$ cat src/rtl/fifo_ram.sv
// Simple dual-port RAM: one write port, one synchronous registered read port.
// The read register resets to zero and holds its value when no read is issued.
module fifo_ram #(
  parameter int W  = 16,
  parameter int AW = 4
) (
  input  logic          i_clock,
  input  logic          i_reset,
  input  logic          i_wr_en,
  input  logic [AW-1:0] i_wr_addr,
  input  logic [W-1:0]  i_wr_data,
  input  logic          i_rd_en,
  input  logic [AW-1:0] i_rd_addr,
  output logic [W-1:0]  o_rd_data
);

  localparam int DEPTH = 1 << AW;

  logic [W-1:0] r_mem [DEPTH];
  logic [W-1:0] r_rd_data;

  // Storage has no reset so the array maps onto block or distributed RAM.
  always_ff @(posedge i_clock) begin
    if (i_wr_en) begin
      r_mem[i_wr_addr] <= i_wr_data;
    end
  end

  always_ff @(posedge i_clock) begin
    if (i_reset) begin
      r_rd_data <= '0;
    end else if (i_rd_en) begin
      r_rd_data <= r_mem[i_rd_addr];
    end
  end

  assign o_rd_data = r_rd_data;

endmodule

$ cat src/rtl/fifo_sync.sv
// Single-clock FIFO with put/full write side, get/empty read side and registered data.
// Level is its own counter; full/empty decode only the registered level.
module fifo_sync #(
  parameter int W  = 16,
  parameter int AW = 4
) (
  input  logic          clock,
  input  logic          reset,
  input  logic          clear,
  input  logic [W-1:0]  in,
  input  logic          put,
  output logic          full,
  output logic [W-1:0]  out,
  input  logic          get,
  output logic          empty,
  output logic [AW:0]   level,
  output logic          overrun,
  output logic          underrun
);

  localparam int          DEPTH     = 1 << AW;
  localparam logic [AW:0] LVL_FULL  = DEPTH[AW:0];
  localparam logic [AW:0] LVL_ONE   = {{AW{1'b0}}, 1'b1};
  localparam logic [AW-1:0] PTR_ONE = {{(AW-1){1'b0}}, 1'b1};

  logic [AW-1:0] r_wp;
  logic [AW-1:0] r_rp;
  logic [AW:0]   r_level;
  logic          r_overrun;
  logic          r_underrun;

  logic w_full;
  logic w_empty;
  logic w_wr;
  logic w_rd;

  assign w_full  = (r_level == LVL_FULL);
  assign w_empty = (r_level == '0);

  // clear discards any put/get presented with it.
  assign w_wr = put & ~w_full  & ~clear;
  assign w_rd = get & ~w_empty & ~clear;

  always_ff @(posedge clock) begin
    if (reset || clear) begin
      r_wp       <= '0;
      r_rp       <= '0;
      r_level    <= '0;
      r_overrun  <= 1'b0;
      r_underrun <= 1'b0;
    end else begin
      if (w_wr) begin
        r_wp <= r_wp + PTR_ONE;
      end
      if (w_rd) begin
        r_rp <= r_rp + PTR_ONE;
      end
      case ({w_wr, w_rd})
        2'b10:   r_level <= r_level + LVL_ONE;
        2'b01:   r_level <= r_level - LVL_ONE;
        default: r_level <= r_level;
      endcase
      if (put && w_full) begin
        r_overrun <= 1'b1;
      end
      if (get && w_empty) begin
        r_underrun <= 1'b1;
      end
    end
  end

  fifo_ram #(
    .W  (W),
    .AW (AW)
  ) u_ram (
    .i_clock   (clock),
    .i_reset   (reset),
    .i_wr_en   (w_wr),
    .i_wr_addr (r_wp),
    .i_wr_data (in),
    .i_rd_en   (w_rd),
    .i_rd_addr (r_rp),
    .o_rd_data (out)
  );

  assign full     = w_full;
  assign empty    = w_empty;
  assign level    = r_level;
  assign overrun  = r_overrun;
  assign underrun = r_underrun;

endmodule

$ cat config.mk
export PLATFORM = ihp-sg13g2
export DESIGN_NAME = fifo_sync
export DESIGN_NICKNAME = d
export VERILOG_FILES = /design/src/rtl/fifo_ram.sv /design/src/rtl/fifo_sync.sv
export SDC_FILE = /design/constraint.sdc
export NUM_CORES = 1
export LEC_CHECK = 0
export ABC_CLOCK_PERIOD_IN_PS = 1400
export BUFFER_PORTS_ARGS = -buffer_cell sg13g2_buf_2
export CORE_ASPECT_RATIO = 0.9
export CORE_MARGIN = 20
export CORE_UTILIZATION = 45
export CTS_BUF_LIST = sg13g2_buf_4 sg13g2_buf_8
export CTS_CLUSTER_DIAMETER = 120
export DETAILED_ROUTE_END_ITERATION = 10
export PLACE_DENSITY = 0.65
export SLEW_MARGIN = 25
export SYNTH_ARGS = -nofsm -noshare
export SYNTH_HDL_FRONTEND = slang
export SYNTH_SLANG_ARGS = --single-unit
export TNS_END_PERCENT = 1
$ cat constraint.sdc
create_clock -name clock -period 1.4 [get_ports clock]
set_clock_uncertainty 0.15 [all_clocks]
set_input_delay 0.14 -clock clock [delete_from_list [all_inputs] [get_ports clock]]
set_output_delay 0.14 -clock clock [all_outputs]
set_load 0.05 [all_outputs]
==> impl_metrics.yaml, run 1 <==
timing:
  drv_fanout: 0
  period_needed_ns: 1.57
  setup_viol: 198
  hold_viol_final: 0
  setup_slack_ns: -0.169
  drv_slew: 0
  worst_pin_slew_ns: 0.333
  rsz0062_at_grt: "yes"
  max_slew_margin_pct: 86.7
  min_period_over_period_pct: 112
  hold_ws_ns: 0.0315
  max_clock_freq_ghz: 0.637
power_and_ir_drop:
  power_frac_clock_pct: 27.3
  p_sw_share_pct: 15.0
  ir_drop_mv: 8.56
  p_sw_mw: 2.56
  powerDensity_nw_per_um2: 581
  internal-power_mw: 14.5
  p_comb_share_pct: 5.0
  leakage_nw: 1670
  seqPwrFrac_pct: 67.7
routing:
  first_iter_violations: 243
  drc: 0
  dr.pass1.iters: 4
  drt-total-wl_um: 41400
  vias: 7578
  via_per_inst: 5.68
  ant_nets: 0
  wl_per_cell_um: 31.1
clock_tree:
  ctsHtreeMaxLevel: 3
  cts_tree: "done"
  clk_latency_ns: 0.29
  path_clk_slew_ns: 0.03
  cts.sinks: 287
  cts_buffers: 45
  cts.path.max_buffers: 3
  cts-root-buf: "buf_8"
run:
  drv_cap: 0
grt:
  grt_use_total_pct: 7.42
  grt_max_degree: 9
  grt_pass1_wl_um: 64000
  grt_antenna_before_repair: 0
  grt_pass1_vias: 8603
  grt_overflow_total: 0
cells_and_area:
  diodes: 0
  nFillCells: 2652
  areaGrowthSynthToFinish_pct: 20.1
  nets: 1352
  drive_gt1_share_pct: 16.4
  fin_cells: 1334
place:
  dp_hpwl_um: 30900
  io_buffers: 45
  dp.cells: 1265
  gp_congestion: 0.467
synth:
  netlist.area_leader.share_pct: 57.5
  yosysWarnings: 1
  synthesis.area_um2: 24500
  ys_top_cells_by_count: "dfrbpq_1, mux2_1, mux4_1, buf_1, nand2_1"
  syn_inst: 879
  netlist_top_cells_area: "dfrbpq_1, mux2_1, mux4_1"
  synth_top_area_cell: "dfrbpq_1"
  netlist-cell-type-count: 33
  yosysMostFrequentCell: "dfrbpq_1"
  yosysSeqAreaShare_pct: 57.5
  synth_area_per_cell_um2: 27.8
  synth_flop_cell: "dfrbpq_1"
  synth_seq_cells: 287
floorplanning:
  n_tap_cell: 0
  num_io_pins: 46
  die_x_um: 286
  start_util_pct: 46.3
  fp-row-count: 57
  die_area_um2: 74600
  core_um2: 52800
  fp.dieH_um: 261
critical_path:
  crit_path_end_kind: "flop"
  crit_fanout: 4
  crit_required_ns: 1.42
  worstSetupStartpointType: "flop"
  cp.arrival_ns: 1.59
  critical_path_class: "flop to flop"
outcome:
  violations: "setup timing"
  status: "complete, but fails checks"
min_path:
  hold_path.class: "input pin to flop"
-- metal layers --
layer | routed length, um | share of wire, % | global-route usage, %
Metal3 | 20300 | 49 | 13.3
Metal5 | 0 | 0 | 0
Metal4 | 469 | 1.1 | 0.0630
Metal2 | 20600 | 50 | 16.6
-- final timing paths --
check | startpoint | end | slack (ns) | depth (start not counted)
setup / recovery | level[1]$_SDFFE_PP0P_ | u_ram.r_mem[13][3]$_DFFE_PP_ | -0.17 | 8
hold / removal | get | underrun$_SDFFE_PP0P_ | 0.03 | 4
setup reg to reg | level[1]$_SDFFE_PP0P_ | u_ram.r_mem[13][3]$_DFFE_PP_ | -0.17 | 8
hold reg to reg | underrun$_SDFFE_PP0P_ | underrun$_SDFFE_PP0P_ | 0.14 | 2
-- final cells by class --
type / instances / area, um^2 / share of cell area, %
sequential: 287 / 14100 / 47.9
tie: 287 / 2080 / 7.09
inverter: 6 / 34.5 / 0.117
multi-input combinational: 480 / 9130 / 31.1
timing repair buffer: 224 / 2900 / 9.89
clock buffer: 49 / 1160 / 3.93
clock inverter: 1 / 5.44 / 0.0185
-- critical path: stages (launching register included) --
cell and delay (ns):
dfrbpq_2 0.19, or4_1 0.10, o21ai_1 0.10, buf_8 0.10
buf_1 0.10, buf_1 0.10, nor3_2 0.22, buf_2 0.19
mux2_1 0.19
-- power by group through the flow --
stage / Combinational, mW / Clock [mW] / Sequential, mW
final: 0.855 / 4.66 / 11.6
after global routing: 0.942 / 4.99 / 11.6
after CTS: 0.848 / 4.71 / 11.6
after detailed placement: 0.811 / 0 / 11.7
after global placement: 0.806 / 0 / 11.7
after floorplan: 0.601 / 0 / 11.6
-- cell usage in the layout, fill, tap and decap left out, types with 2 or more instances in the layout --
cell           count
xor2_1             5
dfrbpq_1         282
buf_8             86
buf_16             6
nand3_1            8
dfrbpq_2           5
nor2b_1            4
nor4_2             3
nor2_2             3
mux2_2            16
nand2b_1          20
a21oi_1           22
nand4_1            5
mux4_1            80
mux2_1           242
buf_2             70
nor3_2             4
o21ai_1            7
xnor2_1            4
and4_1             2
buf_4             24
dlygate4sd3_1     16
nand2_1           26
buf_1             71
nor2_1            21
tiehi            287
inv_1              6
-- logic make-up after synthesis --
logic type	synth area share (%)
buffers and inverters	5.33
flip-flops	57.5
AND/OR/NAND/NOR	3.64
other	0.0297
AO/OA/AOI/OAI	1.24
XOR/XNOR	0.534
multiplexers	31.7
-- registers in the layout, summed over array words and instances (netlist names) --
signal           count
u_ram.r_mem        256
u_ram.o_rd_data     16
level                5
r_rp                 4
r_wp                 4
overrun              1
underrun             1
-- metrics by stage --
step                worst slack [ns]  TNS (ns)  utilization (%)  power, mW  cell area (um^2)
global route                  -0.249    -38.70             55.6       17.5             29400
finish                        -0.169    -14.21             55.6       17.1             29400
global placement              -0.303    -27.00             52.6       12.5             27800
detailed placement            -0.288    -29.53             52.6       12.5             27800
floorplan                     -0.152    -22.45                -       12.2             26600
CTS                           -0.156    -15.40             55.5       17.1             29300
-- timing repair --
item,in CTS,in global routing
setup buffers,0,3
endpoints found under the hold margin,50,0
pin swaps,3,4
hold buffers,16,0
gates resized for setup,20,6
endpoints found under the setup margin,269,276
No activity file was read; power rests on OpenSTA's default activity.
==> inputs of run 2 (changes only) <==
--- a/config.mk
+++ b/config.mk
@@ -16,2 +16,3 @@
 export PLACE_DENSITY = 0.65
+export REMOVE_ABC_BUFFERS = 1
 export SLEW_MARGIN = 25
==> constraint.sdc (replaced) <==
create_clock -name clock -period 1.4 [get_ports clock]
set_clock_uncertainty 0.15 [all_clocks]
set_input_delay 0.35 -clock clock [delete_from_list [all_inputs] [get_ports clock]]
set_output_delay 0.35 -clock clock [all_outputs]
set_load 0.05 [all_outputs]
==> run 2 against run 1 <==
  * The run still ends with setup timing unresolved
  * Critical endpoint is now full
  * Combinational power shrank 5.0%
  * Largest power group unchanged
  * Power shrank 0.38%
  * Sequential power about the same
  * Critical path depth is 4 lower
  * Fmax rose by 3.2%
  * First-iteration DRC count grew 5.3%
  * Final area is essentially flat
==> impl_metrics.yaml, run 2 (synthesized netlist as in run 1, its figures left out) <==
cells_and_area:
  seq_area_um2: 14100
  largest_register_ffs: 256
  largest-register: "u_ram.r_mem"
  final_cell_mix: "tiehi, dfrbpq_1, mux2_1, buf_8, mux4_1"
  nFillCells: 2651
  drive_gt1_share_pct: 17.4
  multi_input_area_um2: 9140
  areaGrowthSynthToFinish_pct: 20.2
  final_common_cell: "tiehi"
  diodes: 0
  nets: 1344
  design_area_um2: 29400
timing:
  period_needed_ns: 1.52
  drv_slew: 0
  worst_pin_slew_ns: 0.264
  hold_viol_final: 0
  setup_viol: 114
  rsz0062_at_grt: "yes"
  setup_slack_ns: -0.121
  drv_fanout: 0
  max_slew_margin_pct: 89.5
  min_period_over_period_pct: 109
  hold_ws_ns: 0.113
  max_clock_freq_ghz: 0.658
critical_path:
  worstSetupStartpointType: "flop"
  r2r_cells: 9
  critical_path_class: "flop to output port"
  worstReg2RegEnd: "u_ram.r_mem[10][12]$_DFFE_PP_"
  crit_required_ns: 0.90
  worstPathCellList: "or4_1 -> buf_2 -> nor2_2 -> buf_8"
  cp_slowest_stage_delay_ns: 0.24
  crit_path_end: "full"
  crit_fanout: 3
  worst_path_max_delay_cell: "or4_1"
  critPathLaunch: "level[1]$_SDFFE_PP0P_"
  crit_path_end_kind: "output port"
  r2r_setup_slack_ns: -0.11
  r2r_start: "level[1]$_SDFFE_PP0P_"
  cp.arrival_ns: 1.02
routing:
  drt-total-wl_um: 41700
  vias: 7653
  drc: 0
  via_per_inst: 5.77
  ant_nets: 0
  wl_per_cell_um: 31.4
  wl_metal4_um: 509
  first_iter_violations: 256
  metal2_length_um: 21200
  dr.pass1.iters: 4
  dr_wl_metal3_um: 20000
power_and_ir_drop:
  totalPowerFinal_mw: 17.0
  ir_drop_mv: 6.65
  powerDensity_nw_per_um2: 579
  leakage_nw: 1670
floorplanning:
  n_tap_cell: 0
  fp-row-count: 57
  die_x_um: 286
  start_util_pct: 46.3
  fp.dieH_um: 261
  core_um2: 52800
  die_area_um2: 74600
  num_io_pins: 46
grt:
  grt_pass1_wl_um: 63100
  grt_pass1_vias: 8653
  grt_overflow_total: 0
  grt_use_total_pct: 7.38
  grt_antenna_before_repair: 0
  grt_max_degree: 9
clock_tree:
  path_clk_slew_ns: 0.03
  clk_latency_ns: 0.29
  ctsHtreeMaxLevel: 3
  cts-root-buf: "buf_8"
  cts_buffers: 45
  cts_tree: "done"
  cts.path.max_buffers: 3
  cts.sinks: 287
place:
  gp_congestion: 0.470
  dp_hpwl_um: 31000
  placed_area_um2: 27900
  dp_worst_setup_slack_ns: -0.288
  io_buffers: 45
outcome:
  violations: "setup timing"
  status: "complete, but fails checks"
min_path:
  hold_path.class: "input pin to flop"
run:
  drv_cap: 0
[run 2: cell count changes in the layout (fill, tap and decap cells not counted), sizes merged]
cell / delta
buf: +8
dlygate4sd3: -16
[run 2: what timing repair did]
item	in CTS	in global routing
setup endpoints to repair	271	279
gates resized for setup	37	11
gates cloned	0	0
pin swaps	10	6
setup buffers	6	3
hold buffers	0	0
[run 2: through the flow]
stage	cells	utilization (%)	setup TNS (ns)
2_1_floorplan	1060	-	-180.23
3_3_place_gp	1268	52.7	-38.16
3_5_place_dp	1268	52.7	-40.29
4_1_cts	1324	55.4	-8.70
5_1_grt	1326	55.6	-21.51
6_report	1326	55.6	-4.89
[run 2: area by class of cell]
type	count	area share, %
Clock buffer	49	3.93
Tie cell	287	7.09
Timing Repair Buffer	216	9.86
Multi-Input combinational cell	480	31.1
Clock inverter	1	0.0185
Inverter	6	0.117
Sequential cell	287	47.9
[run 2: worst min path at each step]
stage / startpoint / to / cells after the start
2_1_floorplan: u_ram.r_mem[10][0]$_DFFE_PP_ / u_ram.r_mem[10][0]$_DFFE_PP_ / 1
3_3_place_gp: underrun$_SDFFE_PP0P_ / underrun$_SDFFE_PP0P_ / 2
3_5_place_dp: underrun$_SDFFE_PP0P_ / underrun$_SDFFE_PP0P_ / 2
4_1_cts: reset / u_ram.o_rd_data[0]$_SDFFE_PP0P_ / 2
5_1_grt: in[14] / u_ram.r_mem[14][14]$_DFFE_PP_ / 2
6_report: reset / u_ram.o_rd_data[0]$_SDFFE_PP0P_ / 2
[run 2: power by group]
group	switching, mW	internal (mW)
Clock	2.05	2.58
Sequential	0.0964	11.5
Combinational	0.363	0.449
Total	2.51	14.5
[run 2: critical path, delay by kind of cell (launching register included)]
family / cells / cell delay [ns]
and+or+nand+nor: 2 / 0.33
buffers and inverters: 2 / 0.22
DFF: 1 / 0.19
[run 2: layer usage]
metal / track usage (%) / up-vias / part of all wire, %
Metal3: 13.2 / 58 / 48
Metal2: 16.5 / 3477 / 51
Metal4: 0.103 / 0 / 1.2
Metal1: - / 4118 / -
Metal5: 0 / - / 0
==> inputs of run 3 (changes only) <==
==> constraint.sdc (replaced) <==
create_clock -name clock -period 1.4 [get_ports clock]
set_clock_uncertainty 0.15 [all_clocks]
set_input_delay 0.07 -clock clock [delete_from_list [all_inputs] [get_ports clock]]
set_output_delay 0.07 -clock clock [all_outputs]
set_load 0.05 [all_outputs]
==> run 3 against run 2 <==
  * The run still ends with setup timing unresolved
  * Critical endpoint is now u_ram.r_mem[12][2]$_DFFE_PP_
  * Non-clock buffer count is 17 higher
  * Global-route usage up 0.19 points
  * Sequential share of layout area fell by 0.29 points
  * Power up 0.33%
  * Final area rose by 0.59%
  * Count of clock-buffer cells in the layout unchanged
  * Largest cell class unchanged
  * Hold slack lost 0.035 ns
==> impl_metrics.yaml, run 3 (synthesized netlist as in run 1, its figures left out) <==
critical_path:
  worstReg2RegEnd: "u_ram.r_mem[12][2]$_DFFE_PP_"
  r2r_setup_slack_ns: -0.10
  crit_path_end_kind: "flop"
  crit_required_ns: 1.42
  critical_path_class: "flop to flop"
  worstSetupStartpointType: "flop"
  r2r_start: "level[3]$_SDFFE_PP0P_"
  critPathLaunch: "level[3]$_SDFFE_PP0P_"
  r2r_cells: 8
  cp.arrival_ns: 1.52
  crit_path_end: "u_ram.r_mem[12][2]$_DFFE_PP_"
  crit_fanout: 6
grt:
  grt_use_total_pct: 7.57
  busiest_layer: "Metal2"
  grt_max_degree: 9
  grt_antenna_before_repair: 0
  grt_overflow_total: 0
  grt_pass1_wl_um: 65000
  metal3_usage_pct: 13.0
  grt_use_metal4_pct: 0
  grt_pass1_vias: 8625
  grtUsagemetal2_pct: 17.7
timing:
  min_period_over_period_pct: 107
  drv_fanout: 0
  worst_pin_slew_ns: 0.328
  rsz0062_at_grt: "yes"
  drv_slew: 0
  max_slew_margin_pct: 86.9
  max_clock_freq_ghz: 0.666
  hold_viol_final: 0
  setup_viol: 197
  fin_tns_setup_ns: -8.93
  period_needed_ns: 1.50
  setup_slack_ns: -0.102
routing:
  vias: 7805
  dr.pass1.iters: 4
  via_per_inst: 5.81
  drc: 0
  ant_nets: 0
  drt-total-wl_um: 42800
  wl_per_cell_um: 31.9
  first_iter_violations: 327
power_and_ir_drop:
  leakage_nw: 1660
  ir_drop_mv: 5.53
  powerDensity_nw_per_um2: 577
clock_tree:
  cts.sinks: 287
  path_clk_slew_ns: 0.03
  cts-root-buf: "buf_8"
  ctsHtreeMaxLevel: 3
  cts_tree: "done"
  cts_buffers: 45
  clk_latency_ns: 0.29
  cts.path.max_buffers: 3
floorplanning:
  n_tap_cell: 0
  num_io_pins: 46
  die_x_um: 286
  start_util_pct: 46.3
  fp.dieH_um: 261
  fp-row-count: 57
  die_area_um2: 74600
  core_um2: 52800
cells_and_area:
  largest-register: "u_ram.r_mem"
  final_common_cell: "tiehi"
  areaGrowthSynthToFinish_pct: 20.9
  nFillCells: 2616
  drive_gt1_share_pct: 17.3
  largest_register_ffs: 256
  diodes: 0
  final_cell_mix: "tiehi, dfrbpq_1, mux2_1, buf_8, mux4_1"
  nets: 1361
place:
  io_buffers: 45
  gp_congestion: 0.469
  dp_worst_setup_slack_ns: -0.380
  dp_hpwl_um: 31100
min_path:
  hold_path.class: "input pin to flop"
outcome:
  violations: "setup timing"
  status: "complete, but fails checks"
run:
  drv_cap: 0
## run 3: cell count changes in the layout (fill, tap and decap cells not counted), sizes merged
cell         previous run  this run
dlygate4sd3             0        20
buf                   265       262
## run 3: worst min-delay path by stage
stage	slack, ns	start	end	cells after the start
after global routing	0.06	put	level[1]$_SDFFE_PP0P_	6
after floorplan	-0.03	reset	u_ram.o_rd_data[0]$_SDFFE_PP0P_	1
after detailed placement	0.12	reset	u_ram.o_rd_data[12]$_SDFFE_PP0P_	2
after CTS	0.006	in[7]	u_ram.r_mem[11][7]$_DFFE_PP_	3
final	0.08	put	level[1]$_SDFFE_PP0P_	6
after global placement	0.12	reset	u_ram.o_rd_data[12]$_SDFFE_PP0P_	2
## run 3: power breakdown
part	switching [mW]	total, mW	internal (mW)
Sequential	0.0981	11.6	11.5
Clock	2.08	4.66	2.58
Combinational	0.370	0.839	0.469
Total	2.55	17.1	14.5
## run 3: area by class of cell
class / count / area, um^2 / share of cell area (%)
inverter: 6 / 34.5 / 0.117
clock inverter: 1 / 5.44 / 0.0184
tie: 287 / 2080 / 7.05
timing repair buffer: 233 / 3060 / 10.4
clock buffer: 49 / 1160 / 3.91
multi-input combinational: 480 / 9150 / 31.0
sequential: 287 / 14100 / 47.6
## run 3: repair_timing
action,4_1_cts,5_1_grt
pin swaps,9,4
setup endpoints to repair,271,277
resized for setup,48,26
setup buffers,7,1
hold buffers,19,1
endpoints found under the hold margin,119,1
## run 3: metal layers
layer / vias to the layer above / wire, um
Metal1: 4148 / -
Metal5: - / 0
Metal2: 3587 / 22500
Metal4: 0 / 404
Metal3: 70 / 20000
## run 3: through the flow
stage	instance area [um^2]	total power [mW]	hold WS (ns)	std cells	utilization, %
global route	29600	17.5	0.0645	1343	55.9
CTS	29400	17.1	0.00573	1341	55.6
floorplan	25300	12.2	-0.0273	1060	-
global placement	27600	12.4	0.118	1265	52.1
finish	29600	17.1	0.0789	1343	55.9
detailed placement	27600	12.4	0.116	1265	52.1
## run 3: critical path: stages, from the launching register on
cell and delay [ns]:
dfrbpq_1 0.19, or4_1 0.24, o21ai_1 0.19, buf_2 0.16
buf_8 0.09, nor3_2 0.04, buf_2 0.10, buf_8 0.10
mux2_1 0.13
